## src/rtl/adder_share_sched.sv

```systemverilog
// adder_share_sched
// Purpose : time-shares one external two-stage pipelined adder among
//           P_NUM_REQ requesters. Arbitration is round-robin. Operands are
//           held for P_HOLD cycles so that the registered high half settles,
//           and the result is returned with the requester ID.
// Latency : a grant at edge T drives operands from T. o_rsp_valid rises at
//           edge T+P_HOLD. The minimum issue interval is P_HOLD+2 cycles.
// Backpr. : the response is held stable until i_rsp_ready. While a response
//           is pending or a hold is in progress, no new request is accepted.
// Ports   : i_clk/i_rst           clock, asynchronous active-high reset
//           i_req_* / o_req_ready per-requester operands, valid, one-hot accept
//           o_add_* / i_add_*     external adder operands and results
//           o_rsp_*/i_rsp_ready   response channel (id, sum, final carry)
//           o_busy, o_op_cnt      status; completed-operation count
// Macro   : ADDER_SHARE_STATS_EN  builds the saturating o_op_cnt counter.
//           Without it, o_op_cnt is tied to 0.

module adder_share_sched #(
  parameter int P_NUM_REQ    = 4,
  parameter int P_DATA_WIDTH = 8,
  parameter int P_HOLD       = 2,
  parameter int P_ID_W       = 2
) (
  input  logic                           i_clk,
  input  logic                           i_rst,
  input  logic [P_NUM_REQ-1:0]           i_req_valid,
  output logic [P_NUM_REQ-1:0]           o_req_ready,
  input  logic [P_NUM_REQ*P_DATA_WIDTH-1:0] i_req_a,
  input  logic [P_NUM_REQ*P_DATA_WIDTH-1:0] i_req_b,
  input  logic [P_NUM_REQ-1:0]           i_req_cin,
  output logic [P_DATA_WIDTH-1:0]        o_add_a,
  output logic [P_DATA_WIDTH-1:0]        o_add_b,
  output logic                           o_add_cin,
  input  logic [P_DATA_WIDTH-1:0]        i_add_sum,
  input  logic [P_DATA_WIDTH-1:0]        i_add_cout,
  output logic                           o_rsp_valid,
  input  logic                           i_rsp_ready,
  output logic [P_ID_W-1:0]              o_rsp_id,
  output logic [P_DATA_WIDTH-1:0]        o_rsp_sum,
  output logic                           o_rsp_cout,
  output logic                           o_busy,
  output logic [15:0]                    o_op_cnt
);

  localparam int                  LP_CNT_W    = $clog2(P_HOLD);
  localparam logic [LP_CNT_W-1:0] LP_CNT_LAST = LP_CNT_W'(P_HOLD - 1);
  localparam logic [P_ID_W-1:0]   LP_PTR_RST  = P_ID_W'(P_NUM_REQ - 1);
  localparam logic [P_ID_W:0]     LP_NUM_EXT  = (P_ID_W + 1)'(P_NUM_REQ);

  typedef enum logic [1:0] {
    S_IDLE = 2'd0,
    S_HOLD = 2'd1,
    S_RESP = 2'd2
  } state_t;

  state_t                  r_state;
  logic [P_ID_W-1:0]       r_ptr;
  logic [LP_CNT_W-1:0]     r_cnt;
  logic [P_DATA_WIDTH-1:0] r_add_a;
  logic [P_DATA_WIDTH-1:0] r_add_b;
  logic                    r_add_cin;
  logic [P_ID_W-1:0]       r_id;
  logic                    r_rsp_vld;
  logic [P_DATA_WIDTH-1:0] r_rsp_sum;
  logic                    r_rsp_cout;

  logic [P_NUM_REQ-1:0]    w_grant;
  logic [P_ID_W-1:0]       w_grant_idx;
  logic                    w_found;
  logic [P_ID_W:0]         w_cand_ext;
  logic [P_ID_W-1:0]       w_cand;
  logic [P_DATA_WIDTH-1:0] w_sel_a;
  logic [P_DATA_WIDTH-1:0] w_sel_b;
  logic                    w_sel_cin;

  // Only the final carry bit of the adder's carry vector is reported.
  logic w_unused;
  assign w_unused = ^{1'b0, i_add_cout[P_DATA_WIDTH-2:0]};

  // Round-robin search. It starts one past the last served requester and
  // wraps around, so the requester that was just served has the lowest
  // priority. The candidate index is formed one bit wider so that the
  // wrap-around works for any P_NUM_REQ, including non-powers of two.
  always_comb begin
    w_grant     = '0;
    w_grant_idx = '0;
    w_found     = 1'b0;
    w_cand_ext  = '0;
    w_cand      = '0;
    for (int off = 1; off <= P_NUM_REQ; off++) begin
      w_cand_ext = {1'b0, r_ptr} + (P_ID_W + 1)'(off);
      if (w_cand_ext >= LP_NUM_EXT) begin
        w_cand_ext = w_cand_ext - LP_NUM_EXT;
      end
      w_cand = w_cand_ext[P_ID_W-1:0];
      if (!w_found && i_req_valid[w_cand]) begin
        w_found     = 1'b1;
        w_grant_idx = w_cand;
      end
    end
    if (w_found) begin
      w_grant[w_grant_idx] = 1'b1;
    end
  end

  // Operand mux, driven by the one-hot grant.
  always_comb begin
    w_sel_a   = '0;
    w_sel_b   = '0;
    w_sel_cin = 1'b0;
    for (int k = 0; k < P_NUM_REQ; k++) begin
      if (w_grant[k]) begin
        w_sel_a   = i_req_a[k*P_DATA_WIDTH +: P_DATA_WIDTH];
        w_sel_b   = i_req_b[k*P_DATA_WIDTH +: P_DATA_WIDTH];
        w_sel_cin = i_req_cin[k];
      end
    end
  end

  // Accept only in IDLE. The term on i_rst keeps ready low while reset is
  // asserted, so no request is accepted during reset.
  assign o_req_ready = (r_state == S_IDLE && !i_rst) ? w_grant : '0;

  always_ff @(posedge i_clk or posedge i_rst) begin
    if (i_rst) begin
      r_state    <= S_IDLE;
      r_ptr      <= LP_PTR_RST;
      r_cnt      <= '0;
      r_add_a    <= '0;
      r_add_b    <= '0;
      r_add_cin  <= 1'b0;
      r_id       <= '0;
      r_rsp_vld  <= 1'b0;
      r_rsp_sum  <= '0;
      r_rsp_cout <= 1'b0;
    end else begin
      case (r_state)
        S_IDLE: begin
          if (w_found) begin
            r_add_a   <= w_sel_a;
            r_add_b   <= w_sel_b;
            r_add_cin <= w_sel_cin;
            r_id      <= w_grant_idx;
            r_ptr     <= w_grant_idx;
            r_cnt     <= '0;
            r_state   <= S_HOLD;
          end
        end
        S_HOLD: begin
          r_cnt <= r_cnt + 1'b1;
          // The high half of the adder is registered. After P_HOLD cycles,
          // both halves reflect the held operand set.
          if (r_cnt == LP_CNT_LAST) begin
            r_rsp_sum  <= i_add_sum;
            r_rsp_cout <= i_add_cout[P_DATA_WIDTH-1];
            r_rsp_vld  <= 1'b1;
            r_state    <= S_RESP;
          end
        end
        S_RESP: begin
          // No grant in the accept cycle. Arbitration resumes from IDLE.
          if (i_rsp_ready) begin
            r_rsp_vld <= 1'b0;
            r_state   <= S_IDLE;
          end
        end
        default: begin
          r_state <= S_IDLE;
        end
      endcase
    end
  end

  assign o_add_a     = r_add_a;
  assign o_add_b     = r_add_b;
  assign o_add_cin   = r_add_cin;
  assign o_rsp_valid = r_rsp_vld;
  assign o_rsp_id    = r_id;
  assign o_rsp_sum   = r_rsp_sum;
  assign o_rsp_cout  = r_rsp_cout;
  assign o_busy      = (r_state != S_IDLE);

`ifdef ADDER_SHARE_STATS_EN
  logic [15:0] r_op_cnt;

  // Counts response handshakes. The count saturates at all-ones.
  always_ff @(posedge i_clk or posedge i_rst) begin
    if (i_rst) begin
      r_op_cnt <= '0;
    end else if (r_rsp_vld && i_rsp_ready && (r_op_cnt != 16'hFFFF)) begin
      r_op_cnt <= r_op_cnt + 16'd1;
    end
  end

  assign o_op_cnt = r_op_cnt;
`else
  assign o_op_cnt = 16'h0000;
`endif

endmodule

```

## config.mk

```make
export PLATFORM = ihp-sg13g2
export DESIGN_NAME = adder_share_sched
export DESIGN_NICKNAME = d
export VERILOG_FILES = /design/src/rtl/adder_share_sched.sv
export SDC_FILE = /design/constraint.sdc
export NUM_CORES = 1
export LEC_CHECK = 0
export BUFFER_PORTS_ARGS = -buffer_cell sg13g2_buf_1
export CAP_MARGIN = 10
export CORE_MARGIN = 22
export CORE_UTILIZATION = 40
export CTS_CLUSTER_SIZE = 6
export DETAILED_ROUTE_END_ITERATION = 12
export GPL_TIMING_DRIVEN = 1
export PLACE_DENSITY = 0.75
export SETUP_SLACK_MARGIN = 0.15
export SLEW_MARGIN = 5
export SYNTH_ARGS = -nofsm -noshare
export SYNTH_HDL_FRONTEND = slang
export SYNTH_SLANG_ARGS = --single-unit
```

## constraint.sdc

```tcl
create_clock -name i_clk -period 2.38 [get_ports i_clk]
set_input_delay 0.357 -clock i_clk [delete_from_list [all_inputs] [get_ports i_clk]]
set_output_delay 0.357 -clock i_clk [all_outputs]
set_load 0.005 [all_outputs]
```

== Word-level counts from Yosys, hierarchy flattened ==
Cells that the tools add are included.

* Order comparisons: 10
* Shift-type cells: 0
* Multiply operators: 0
* Bitwise operators: 0
* Add/subtract/negate cells: 9
* Equality and inequality tests: 5
* Mux-type cells: 45
* Reduce and logical (&&, ||, !) cells: 18
* Divide/modulo/power cells: 0

{| class="wikitable"
|+ Operators by type and width
! kind !! number
|-
| two-way mux 8 bit || 8
|-
| two-way mux 2 bit || 11
|-
| two-way mux 1 bit || 16
|-
| less-than comparator 2 x 3 -> 1 bit, second input constant || 5
|-
| greater-or-equal comparator 3 bit, second input constant || 4
|-
| binary-select mux 1 bit (select 2 bit) || 4
|-
| two-way mux 4 bit || 2
|-
| subtractor 2 x 1 -> 2 bit, second input constant || 4
|-
| adder 2 x 2 -> 3 bit, second input constant || 2
|-
| != test 2 bit, second input constant || 3
|-
| case mux 2 bit (3 select lines) || 1
|-
| AND reduction 2 bit || 3
|-
| AND reduction 3 bit || 2
|-
| nonzero test 2 bit || 3
|-
| logical AND 1 bit || 5
|-
| zero test 1 bit || 4
|-
| case mux 1 bit (2 select lines) || 2
|-
| adder 2 x 1 -> 3 bit, second input constant || 1
|-
| adder 2 x 3 -> 3 bit, second input constant || 1
|-
| demux 1 bit (select 2 bit) || 1
|-
| equality test 2 x 1 -> 1 bit, second input constant || 1
|-
| equality test 2 bit, second input constant || 1
|-
| greater-or-equal comparator 2 x 1 -> 1 bit, second input constant || 1
|-
| zero test 2 bit || 1
|-
| adder 1 bit, second input constant || 1
|}

* Memory bits (read-only): 0
* Bits in latches: 0
* Input bits: 91
* Memory bits (writable): 0
* Memories: 0
* Register bits after elaboration: 34

== Logic depth before layout (Yosys ltp) ==
Gate-level depths: netlist of the first run.

* Word-level depth: 24
* Gate-level depth with buffers: 8

== Least setup slack after synthesis of the first run ==
OpenSTA, ideal clock, no wires.

* Path type: input to output
* Start point: input i_req_valid[1]
* End point: output o_req_ready[0]
* Arrival: 0.922 ns
* Stages: 6
* Data required time: 2.023 ns
* Buffers on the path: 2
* Slack: 1.101 ns
* Path through: nand2_1 -> nand2_1 -> a221oi_1 -> buf_4 -> buf_16 -> and2_1

* Cells in the longest elaborated chain, start to end: 18

{| class="wikitable"
|+ Ends and longest elaborated chain
! element !! line !! source
|-
| start: declaration || 26 || <nowiki>input logic [P_NUM_REQ-1:0] i_req_valid,</nowiki>
|-
| binary-select mux 1 bit (select 2 bit) || 96 || <nowiki>if (!w_found && i_req_valid[w_cand]) begin</nowiki>
|-
| two-way mux 1 bit (implied by the code) || 96 ||
|-
| two-way mux 1 bit || 96 ||
|-
| zero test 1 bit || 96 ||
|-
| logical AND 1 bit || 96 ||
|-
| two-way mux 1 bit || 96 ||
|-
| zero test 1 bit || 96 ||
|-
| logical AND 1 bit || 96 ||
|-
| [... 2 more ...] || - ||
|-
| logical AND 1 bit || 96 ||
|-
| two-way mux 2 bit || 96 ||
|-
| less-than comparator 2 x 3 -> 1 bit (implied by the code) or greater-or-equal comparator 2 x 1 -> 1 bit (tied branches) || 102 || <nowiki>w_grant[w_grant_idx] = 1'b1;</nowiki>
|-
| logical AND 1 bit (implied by the code) || 102 ||
|-
| two-way mux 1 bit (implied by the code) || 102 ||
|-
| demux 1 bit (select 2 bit) || 102 ||
|-
| two-way mux 4 bit (*) || 101 || <nowiki>if (w_found) begin</nowiki>
|-
| two-way mux 4 bit (*) || 122 || <nowiki>assign o_req_ready = (r_state == S_IDLE && !i_rst) ? w_grant : '0;</nowiki>
|-
| end: declaration || 27 || <nowiki>output logic [P_NUM_REQ-1:0] o_req_ready,</nowiki>
|}

Every way passes the cells marked *; elsewhere a longest branch is shown, timed or not. The select of a mux whose other input is x is not followed.

== Worst setup path in the final report of the first run ==
* Start point: register r_ptr[0]
* End point: output o_req_ready[1]

* Cells in the longest elaborated chain, start to end: 21

{| class="wikitable"
|+ Ends and longest elaborated chain
! element !! line !! source
|-
| start: declaration || 57 || <nowiki>logic [P_ID_W-1:0] r_ptr;</nowiki>
|-
| start signal: assignment || 144 || <nowiki>r_ptr <= w_grant_idx;</nowiki>
|-
| adder 2 x 1 -> 3 bit || 91 || <nowiki>w_cand_ext = {1'b0, r_ptr} + (P_ID_W + 1)'(off);</nowiki>
|-
| greater-or-equal comparator 3 bit or subtractor 2 x 1 -> 2 bit (tied branches) || 92, 93 ||
|-
| two-way mux 2 bit || 92 || <nowiki>if (w_cand_ext >= LP_NUM_EXT) begin</nowiki>
|-
| binary-select mux 1 bit (select 2 bit) || 96 ||
|-
| two-way mux 1 bit (implied by the code) || 96 ||
|-
| two-way mux 1 bit || 96 ||
|-
| zero test 1 bit || 96 ||
|-
| logical AND 1 bit || 96 ||
|-
| [... 5 more ...] || - ||
|-
| logical AND 1 bit || 96 ||
|-
| two-way mux 2 bit || 96 ||
|-
| less-than comparator 2 x 3 -> 1 bit (implied by the code) or greater-or-equal comparator 2 x 1 -> 1 bit (tied branches) || 102 ||
|-
| logical AND 1 bit (implied by the code) || 102 ||
|-
| two-way mux 1 bit (implied by the code) || 102 ||
|-
| demux 1 bit (select 2 bit) || 102 ||
|-
| two-way mux 4 bit (*) || 101 ||
|-
| two-way mux 4 bit (*) || 122 ||
|}

Marks and branches as above.

==> key figures, run 1 <==
Outcome
  – Outcome: completed

Clock network
  – Post-cts gate resize count: 0
  – Maximum clock path buffer count: 2
  – Hold buffer count at cts: 0
  – CTS tree: built
  – Insertion delay to the later sink of the worst-skew pair: between 0.2 and 0.25 ns
  – Number of buffers inserted to repair setup after CTS: 0
  – Maximum level of the CTS H-tree: 3
  – Sink Count: 34
  – TritonCTS Buffers: 9
  – Clk slew on worst S/H paths: approximately 0.04 ns
  – Cell at the root of the clock tree: buf_4

STA
  – Relative slew slack: 87.98%
  – Pins over their fanout limit: 0
  – Worst Tran Pin Value: 0.3013 ns
  – Unrepaired setup endpoints after global routing: no
  – Minimum clock period: ~1.6 ns
  – Portion of the clock cycle consumed by the worst path in the final layout: 67.69%
  – Setup TNS: 0 ns
  – Number of setup violations in the final report: 0
  – Layout Skew: a little over 0.008 ns
  – Number of max-slew violations in the final report: 0
  – Max Clk Rate: about 0.62 GHz
  – Hold violation total from the final report: 0

Routing
  – Number of design rule violations left after detail routing: 0
  – Drt pass-1 iters: 4
  – Average detailed-routed wire length per instance: ~30 um
  – Total via count in the routed design: between 1,500 and 2,000
  – Initial drt markers: 67
  – Routed wire length: approximately 10,000 um
  – Antenna violation net count after detailed routing: 0
  – Routed via count divided by cell count: 5.518

Placed design
  – Instance count after placement with tap cells included: 323
  – Last weighted congestion value of the routability-driven placer: between 0.5 and 0.6
  – Dpl hpwl: about 8600 um
  – Count of port buffers added during placement: 117

Finish
  – Fraction of final layout cells with drive strength greater than 1: 2.959%
  – Final-stage net count: roughly 430
  – Count of inserted antenna diode cells: 0
  – Layout-stage area growth over the synthesis result: 28.06%
  – Post-route insts no fill: between 300 and 400

Floorplanning
  – Chip width: about 140 um
  – Total Die Area: 18,530 um^2
  – Overall die height: between 100 and 150 um
  – Total number of tap cells: 0
  – Area of the core: 8317 um^2
  – Floorplan row count: 24
  – Starting density of the core: between 40% and 50%
  – Total I/O pin count: 141

GRT
  – Overall Global Routing Usage: around 7.6%
  – Antenna violations before repair: 0
  – Number of global-route vias before repair: approximately 2,000
  – Largest net degree at the start of global routing: 9
  – First-pass GRT wire length: 14,510 um
  – Global route total overflow: 0

Synth
  – Synth Register Bits: 34
  – Area of the mapped netlist: ~3400 um^2
  – Count of yosys warnings during synthesis: 1
  – Mapped Cells: between 150 and 200
  – Synthesized area divided by synthesized cell count: roughly 17 um^2
  – Unique cell type count in the Yosys netlist: 24
  – Seq/Total Area, Yosys: 49.08%

Power and ir drop
  – Total power divided by cell area: approximately 550 nW/um^2
  – Worst VDD drop: around 0.0039 V
  – P_leak: ~270 nW
  – Power, Total: around 2.4 mW

Critical path
  – Required time worst endpoint: between 2 and 2.5 ns
  – Worst Setup End Kind: output pin
  – Category of the most critical setup path: reg -> out
  – CP Data Arrival Time: 1.25 ns
  – Kind of launch point of the worst setup path: flop
  – Critical-path maximum fanout: 8

Hold path
  – Min-delay worst type: reg -> reg

Flow run
  – Reported max-cap violation count: 0
[flip-flops by register name, summed over array words and instances, names as in the netlist]
signal       cells
o_add_a          8
o_add_b          8
o_rsp_sum        8
o_rsp_id         2
r_ptr            2
r_state          2
o_add_cin        1
o_rsp_cout       1
o_rsp_valid      1
r_cnt            1
[final cells by class]
| class | count | area (um^2) |
|---|---|---|
| repair buffers | 141 | 1025 |
| flip-flops and latches | 34 | 1666 |
| multi-input cells | 108 | 1246 |
| clock buffers | 9 | 130.6 |
| inverters | 24 | 130.6 |
| tie cells | 16 | 116.1 |
| clock inverters | 6 | 32.66 |
| fillers | 487 | 3970 |
[critical path, cell delays in order (launching register included)]
cell and delay, ns:
dfrbpq_1 0.18, buf_1 0.14, nand2_1 0.10, a221oi_1 0.08
nor2b_1 0.27, and2_1 0.15, buf_1 0.10
[layer usage]
layer,GRT usage (%),vias up,wire [um]
Metal5,0,-,0
Metal1,-,1000,-
Metal3,12.27,23,4792
Metal4,0,0,120
Metal2,18.80,842,5147
[final timing paths]
| check | start | slack, ns | endpoint | depth (start not counted) |
|---|---|---|---|---|
| max | r_ptr[0]$_DFFE_PP1P_ | 0.77 | o_req_ready[1] | 6 |
| min | o_rsp_id[0]$_DFFE_PP0P_ | 0.29 | o_rsp_id[0]$_DFFE_PP0P_ | 2 |
| max reg2reg | r_ptr[0]$_DFFE_PP1P_ | 0.89 | o_add_b[7]$_DFFE_PP0P_ | 8 |
| min reg2reg | o_rsp_id[0]$_DFFE_PP0P_ | 0.29 | o_rsp_id[0]$_DFFE_PP0P_ | 2 |
| max in group asynchronous | i_rst | 1.36 | o_add_a[5]$_DFFE_PP0P_ | 4 |
| min in group asynchronous | i_rst | 0.48 | o_add_b[6]$_DFFE_PP0P_ | 2 |
[cell usage after synthesis, drive strengths merged]
master / number / share of area (%)
mux2: 9 / 4.8
buf: 31 / 10
nor2: 5 / 1.1
tielo: 1 / 0.21
nand2: 4 / 0.86
nor3: 1 / 0.27
a21oi: 6 / 1.6
nor2b: 4 / 1.1
a221oi: 22 / 9.4
xnor2: 1 / 0.43
nand3b: 1 / 0.37
a22oi: 35 / 11
and2: 5 / 1.3
nand2b: 5 / 1.3
inv: 24 / 3.8
or2: 1 / 0.27
nor4: 1 / 0.32
o21ai: 6 / 1.6
a21o: 2 / 0.75
dfrbpq: 34 / 49
[layout by cell type (no fill, tap or decap), types with 2 or more instances in the layout]
| cell type | Yosys | layout |
|---|---|---|
| nor2b_1 | 4 | 4 |
| nor2_1 | 5 | 5 |
| mux2_1 | 9 | 9 |
| inv_1 | 24 | 30 |
| dfrbpq_1 | 34 | 34 |
| o21ai_1 | 6 | 6 |
| a221oi_1 | 22 | 22 |
| a21o_1 | 2 | 2 |
| a21oi_1 | 6 | 6 |
| buf_1 | 22 | 140 |
| nand2_1 | 4 | 4 |
| and2_1 | 5 | 5 |
| buf_4 | 3 | 9 |
| a22oi_1 | 35 | 35 |
| nand2b_1 | 5 | 5 |
| tielo | 1 | 16 |
[stage by stage]
stage | setup WS [ns] | hold WS, ns | util, % | instance area, um^2
2_1_floorplan | 1.101 | 0.2748 | - | 3504
3_3_place_gp | 0.7591 | 0.2807 | 50.31 | 4184
3_5_place_dp | 0.6864 | 0.2865 | 50.31 | 4184
4_1_cts | 0.7323 | 0.2982 | 52.27 | 4347
5_1_grt | 0.6187 | 0.3036 | 52.27 | 4347
6_report | 0.7689 | 0.2914 | 52.27 | 4347
[kinds of logic after synthesis]
kind of cell	count (synthesis)	synth area share [%]
AOI/OAI and AO/OA	71	24.56
xor gates and xnor gates	1	0.4277
buffers and inverters	55	14.01
DFF	34	49.08
muxes	9	4.812
other	1	0.2139
and+or+nand+nor	27	6.897
[report_power, final]
part,internal [mW],switching [mW]
clock,0.146,0.141
sequential,1.17,0.0945
combinational,0.375,0.455
(Power assumes the default switching activity.)
==> run 2, diff against run 1 <==
- clock period: 2.38 -> 1.6 ns (I/O delays scaled with it)
==> run 2 against run 1 <==
Non-clock buffer count grew 9. Largest cell class unchanged. Critical endpoint is now o_req_ready[2]. Via count is 3.1% higher. Final cell count up 2.7%. Die area stayed put. Highest routed layer unchanged. Worst hold slack worse by 0.11 ns. Flip-flop and latch count unchanged. Critical path depth unchanged. Wire length is 0.95% lower. Total power up 51%.
==> key figures, run 2 (synthesized netlist as in run 1, its figures left out) <==
Finish
  – Final instance area: ~4400 um^2
  – Fraction of final layout cells with drive strength greater than 1: approximately 6.3%
  – Count of inserted antenna diode cells: 0
  – Register area: between 1500 and 2000 um^2
  – Multi-input gate area: 1257 um^2
  – Most frequent cells in the layout: 142 x buf_1, 35 x a22oi_1, 32 x dfrbpq_1, 30 x inv_1, 22 x a221oi_1
  – Layout-stage area growth over the synthesis result: 30.95%
  – Number of filler cells placed in the layout: 489
  – Final-stage net count: ~430
  – Most common cell after layout, fill and taps aside: buf_1
  – Post-route insts no fill: 347
  – Post-route core utilization: 53.45%

Power and ir drop
  – Total power divided by cell area: slightly above 800 nW/um^2
  – Power share of the sequential group: between 50% and 60%
  – Internal power component: between 2 and 3 mW
  – Proportion of total power due to net switching: approximately 29%
  – Psw: between 1 and 1.5 mW
  – Power, Total: approximately 3.6 mW
  – P_leak: 262.7 nW
  – Worst VDD drop: roughly 0.009 V
  – Clock Power Share: 11.8%
  – Power share of the combinational group: 35.6%

Placed design
  – Area after detailed placement: 4226 um^2
  – Pre-CTS setup slack: 0.1852 ns
  – Dpl hpwl: 8449 um
  – Count of port buffers added during placement: 117
  – Last weighted congestion value of the routability-driven placer: around 0.58
  – Instance count after placement with tap cells included: 328

Critical path
  – Worst Setup End Kind: output pin
  – Worst R2R End: o_add_a[2]$_DFFE_PP0P_
  – Critical Path Most Common Cell: buf_1
  – Kind of launch point of the worst setup path: flop
  – Worst-case reg-to-reg path depth: 8
  – Critical Path Slowest Stage Cell: dfrbpq_2
  – Critical-path maximum fanout: 5
  – CP Data Arrival Time: 1.11 ns
  – Category of the most critical setup path: reg -> out
  – Critical register-to-register path startpoint: r_ptr[0]$_DFFE_PP1P_
  – Slack of the worst reg-to-reg path: 0.28 ns
  – Maximum single-stage delay on the critical path: 0.20 ns
  – Required time worst endpoint: approximately 1.4 ns
  – Critical Path, Cell by Cell: buf_1 -> nand2b_1 -> a221oi_1 -> buf_2 -> and2_1 -> buf_1

STA
  – Worst Tran Pin Value: 0.2534 ns
  – Number of max-slew violations in the final report: 0
  – Setup TNS: 0 ns
  – Layout Skew: 0.004210 ns
  – Final worst hold slack: about 0.18 ns
  – Portion of the clock cycle consumed by the worst path in the final layout: ~84%
  – Relative slew slack: 89.89%
  – Unrepaired setup endpoints after global routing: no
  – Pins over their fanout limit: 0
  – Minimum clock period: between 1 and 1.5 ns
  – Max Clk Rate: 0.7420 GHz
  – Number of setup violations in the final report: 0
  – Hold violation total from the final report: 0
  – Post-route worst setup slack: between 0.2 and 0.3 ns

Clock network
  – Clk slew on worst S/H paths: 0.04 ns
  – TritonCTS Buffers: 9
  – Hold buffer count at cts: 0
  – Maximum clock path buffer count: 2
  – Cell at the root of the clock tree: buf_4
  – Insertion delay to the later sink of the worst-skew pair: roughly 0.23 ns
  – CTS tree: built
  – Sink Count: 34
  – Maximum level of the CTS H-tree: 3

Routing
  – Antenna violation net count after detailed routing: 0
  – Total via count in the routed design: 1,922
  – Drt pass-1 iters: 4
  – Initial drt markers: roughly 100
  – Routed wire length: roughly 10000 um
  – Average detailed-routed wire length per instance: between 20 and 30 um
  – Routed via count divided by cell count: 5.539
  – Number of design rule violations left after detail routing: 0

Floorplanning
  – Floorplan row count: 24
  – Total I/O pin count: 141
  – Total number of tap cells: 0
  – Chip width: roughly 140 um
  – Area of the core: about 8300 um^2
  – Overall die height: roughly 140 um
  – Starting density of the core: around two fifths
  – Total Die Area: about 19,000 um^2

GRT
  – Global route total overflow: 0
  – Metal4 global-route usage: less than 1%
  – Metal2 GRT Util: approximately a fifth
  – Top Usage Layer GRT: Metal2
  – Antenna violations before repair: 0
  – First-pass GRT wire length: 14,620 um
  – Largest net degree at the start of global routing: 9
  – Overall Global Routing Usage: between 7 and 8%
  – Grt Metal3 use: 12.27%
  – Number of global-route vias before repair: around 2,000

Hold path
  – Cell count of the worst hold path: 2
  – Min-delay worst type: in -> reg
  – Hold path endpoint: r_state[1]$_DFFE_PP0P_
  – HP Start: i_rsp_ready

Flow run
  – Reported max-cap violation count: 0

Outcome
  – Outcome: completed
run 2: worst max-delay path by stage:
stage / slack [ns] / cells after the start / to / startpoint
2_1_floorplan: 0.54 / 6 / o_req_ready[0] / r_ptr[1]$_DFFE_PP1P_
3_3_place_gp: 0.23 / 8 / o_add_b[6]$_DFFE_PP0P_ / i_req_valid[3]
6_report: 0.25 / 6 / o_req_ready[2] / r_ptr[0]$_DFFE_PP1P_
3_5_place_dp: 0.19 / 8 / o_add_a[2]$_DFFE_PP0P_ / i_req_valid[3]
5_1_grt: 0.16 / 6 / o_req_ready[1] / r_ptr[1]$_DFFE_PP1P_
4_1_cts: 0.17 / 6 / o_req_ready[2] / r_ptr[1]$_DFFE_PP1P_
run 2: what timing repair did:
item	in CTS	in global routing
gates resized for setup	5	5
setup endpoints to repair	4	13
setup buffers	2	2
pin swaps	1	2
run 2: cell type report:
cell class,count,share of cell area [%]
flip-flops and latches,34,37.55
multi-input cells,108,28.29
repair buffers,150,24.94
clock buffers,9,2.939
inverters,24,2.939
tie cells,16,2.612
clock inverters,6,0.7347
run 2: critical path, delay by kind of cell, from the launching register on:
kind            cells  cell delay, ns
buf+inv             3            0.31
compound gates      1            0.18
flops               1            0.20
simple gates        2            0.19
run 2: layer usage:
layer / wire length, um / vias up / share of wire [%]
Metal5: 0 / - / 0
Metal4: 191 / 0 / 1.9
Metal3: 4775 / 40 / 48
Metal2: 4996 / 865 / 50
Metal1: - / 1017 / -
run 2: power groups by stage:
stage	clock network (mW)	registers, mW	logic [mW]
after global routing	0.474	1.93	1.44
final	0.426	1.89	1.28
after global placement	0	1.89	1.22
after CTS	0.434	1.90	1.27
after floorplan	0	1.89	0.821
after detailed placement	0	1.90	1.25
==> run 3, diff against run 2 <==
- ABC_AREA: unset -> 1
- PLACE_DENSITY: 0.75 -> 0.73
- clock period: 1.6 -> 1.2 ns (I/O delays scaled with it)
==> run 3 against run 2 <==
The run now ends with negative setup slack unresolved. Final cell count is 50% higher. Critical path type unchanged. Area after synthesis grew 27%. Global-route usage grew 0.48 points. Critical path depth increased by 9. Highest routed layer unchanged. First-iteration DRC count increased by 93%.
==> key figures, run 3 <==
Outcome
  – Outcome: finished, violations left
  – Violations in the final reports: negative setup slack

GRT
  – Number of global-route vias before repair: 2,857
  – Largest net degree at the start of global routing: 9
  – Overall Global Routing Usage: roughly 8%
  – First-pass GRT wire length: 19,330 um
  – Antenna violations before repair: 0
  – Global route total overflow: 0

STA
  – Portion of the clock cycle consumed by the worst path in the final layout: 136.3%
  – Relative slew slack: roughly nine tenths
  – Number of max-slew violations in the final report: 0
  – Hold violation total from the final report: 0
  – Post-route worst setup slack: -0.4356 ns
  – Max Clk Rate: between 0.6 and 0.7 GHz
  – Minimum clock period: 1.636 ns
  – Layout Skew: slightly below 0.003 ns
  – Worst Tran Pin Value: about 0.23 ns
  – Number of setup violations in the final report: 27
  – Unrepaired setup endpoints after global routing: yes
  – Final worst hold slack: ~0.12 ns
  – Pins over their fanout limit: 0

Routing
  – Antenna violation net count after detailed routing: 0
  – Number of design rule violations left after detail routing: 0
  – Initial drt markers: 189
  – Average detailed-routed wire length per instance: 24.68 um
  – Total via count in the routed design: 2,667
  – Drt pass-1 iters: 4
  – Routed via count divided by cell count: between 5 and 6
  – Routed wire length: approximately 13,000 um

Floorplanning
  – Floorplan row count: 27
  – Overall die height: ~150 um
  – Starting density of the core: between 40% and 50%
  – Total Die Area: 21,870 um^2
  – Total number of tap cells: 0
  – Area of the core: 10,580 um^2
  – Total I/O pin count: about 140
  – Chip width: ~150 um

Synth
  – Combinational family with the most area after synthesis: simple AND/OR/NAND/NOR gates
  – Predominant post-synthesis flop cell: dfrbpq_1
  – Seq/Total Area, Yosys: roughly two fifths
  – Synthesized-area fraction occupied by ao, oa, aoi and oai cells: approximately 2%
  – Synth area leader: dfrbpq_1
  – Area of the mapped netlist: about 4300 um^2
  – Synthesized area divided by synthesized cell count: 13.45 um^2
  – Unique cell type count in the Yosys netlist: 25
  – Parity-gate share of the synthesized area counting xor and xnor cells: less than 1%
  – Cell with the most instances after synthesis: nand3_1
  – Post-synth top area share: between 30 and 40%
  – Basic-gate share of the synthesized area counting and, or, nand and nor cells: between 40% and 50%
  – Top cells by area, synth: dfrbpq_1 39%, nand3_1 12%, nand2_1 8.7%
  – Mapped Cells: between 300 and 400
  – Commonest cells post-synth: 56 x nand3_1, 52 x nand2_1, 34 x dfrbpq_1, 30 x nor2_1, 20 x buf_1
  – Count of yosys warnings during synthesis: 1
  – Synth Register Bits: 34
  – Mux contribution to synthesized area: under 10%

Flow run
  – Reported max-cap violation count: 0

Finish
  – Number of filler cells placed in the layout: between 600 and 700
  – Most frequent cells in the layout: 150 x buf_1, 56 x nand3_1, 41 x nand2_1, 33 x dfrbpq_1, 29 x nand2_2
  – Count of inserted antenna diode cells: 0
  – Final-stage net count: 606
  – Most common cell after layout, fill and taps aside: buf_1
  – Fraction of final layout cells with drive strength greater than 1: a little over a fifth
  – Final instance area: between 6000 and 7000 um^2
  – Layout-stage area growth over the synthesis result: 46.18%

Critical path
  – Critical Path Start: r_ptr[0]$_DFFE_PP1P_
  – Worst Setup End Kind: output pin
  – Critical-path maximum fanout: 7
  – Family of cells with the greatest summed delay on the critical path: simple AND/OR/NAND/NOR gates
  – Maximum single-stage delay on the critical path: approximately 0.21 ns
  – Required time worst endpoint: 1.02 ns
  – Critical Path Most Common Cell: nand2_2
  – Slack of the worst reg-to-reg path: -0.40 ns
  – Critical Path, Cell by Cell: buf_8 -> buf_8 -> nand2_2 -> nand2_2 -> buf_1 -> nand2_1 -> nand2_1 -> nand2_2 -> nand2_2 -> nand2_2 -> nand2_2 -> buf_8 -> buf_8 -> nor3_2 -> buf_2
  – Kind of launch point of the worst setup path: flop
  – CP Data Arrival Time: approximately 1.5 ns
  – Critical register-to-register path startpoint: r_ptr[0]$_DFFE_PP1P_
  – Category of the most critical setup path: reg -> out
  – Buf/Inv on CP: 6
  – Critical Path Slowest Stage Cell: dfrbpq_2

Clock network
  – Hold buffer count at cts: 0
  – Cell at the root of the clock tree: buf_4
  – Sink Count: 34
  – Maximum clock path buffer count: 2
  – Maximum level of the CTS H-tree: 3
  – CTS tree: built
  – Insertion delay to the later sink of the worst-skew pair: around 0.22 ns
  – TritonCTS Buffers: 9
  – Clk slew on worst S/H paths: ~0.04 ns

Placed design
  – Last weighted congestion value of the routability-driven placer: ~0.60
  – Area after detailed placement: 5657 um^2
  – Dpl hpwl: approximately 10,000 um
  – Count of port buffers added during placement: roughly 120

Hold path
  – HP Start: i_rsp_ready
  – Min-delay worst type: in -> reg
## run 3: cell types whose count changed in the layout (fill, tap and decap cells not counted), moves of 9 or more
cell | before | now
nand4_1 | 0 | 18
a22oi_1 | 35 | 0
nor2b_1 | 2 | 17
a221oi_1 | 22 | 0
buf_4 | 10 | 19
nor2_1 | 4 | 24
buf_8 | 0 | 23
nand3_1 | 0 | 56
nand2_1 | 4 | 41
nand2b_1 | 5 | 18
inv_1 | 30 | 16
buf_2 | 7 | 19
nand2_2 | 0 | 29
## run 3: layer usage
metal | GRT usage (%) | routed length, um
Metal4 | 0.1069 | 291
Metal2 | 20.86 | 7092
Metal3 | 12.30 | 5423
Metal5 | 0 | 0
## run 3: cell families (layout without fill, tap and decap cells)
logic type             Yosys count  after routing
AO/OA/AOI/OAI                    8              8
buffers and inverters           48            231
AND/OR/NAND/NOR                219            219
other                            1             16
flip-flops                      34             34
multiplexers                     9              9
XOR/XNOR                         2              2
## run 3: path summary, 6_finish.rpt
kind	endpoint	cells after the start
hold / removal	r_state[1]$_DFFE_PP0P_	2
setup reg to reg	o_add_a[1]$_DFFE_PP0P_	17
hold reg to reg	o_rsp_id[0]$_DFFE_PP0P_	2
max in group asynchronous	o_rsp_id[0]$_DFFE_PP0P_	4
min in group asynchronous	o_rsp_sum[7]$_DFFE_PP0P_	2
setup / recovery	o_req_ready[3]	15
## run 3: final cells by class
type / count / area, um^2 / share of cell area [%]
clock buffer: 9 / 130.6 / 2.070
clock inverter: 6 / 32.66 / 0.5174
inverter: 13 / 83.46 / 1.322
multi-input combinational: 238 / 2288 / 36.25
sequential: 34 / 1667 / 26.42
tie: 16 / 116.1 / 1.840
timing repair buffer: 203 / 1994 / 31.59
## run 3: stage by stage
stage                     cells  utilization (%)  setup TNS (ns)  setup WS [ns]
final                       519            59.65          -9.077        -0.4356
after global routing        519            59.65          -12.30        -0.5424
after CTS                   514            58.21          -7.333        -0.3864
after detailed placement    480            53.46          -6.596        -0.4015
after global placement      479            53.40          -4.974        -0.2693
after floorplan             336                -         -0.3467       -0.02708
## run 3: what timing repair did
item,CTS,global route
pin swaps,16,11
resized for setup,31,25
endpoints found under the setup margin,27,27
cloned,0,0
setup buffers,19,5
Power of run 3 is not shown: default switching activity piles up to over one toggle a cycle in this logic, so the estimate is an artifact.
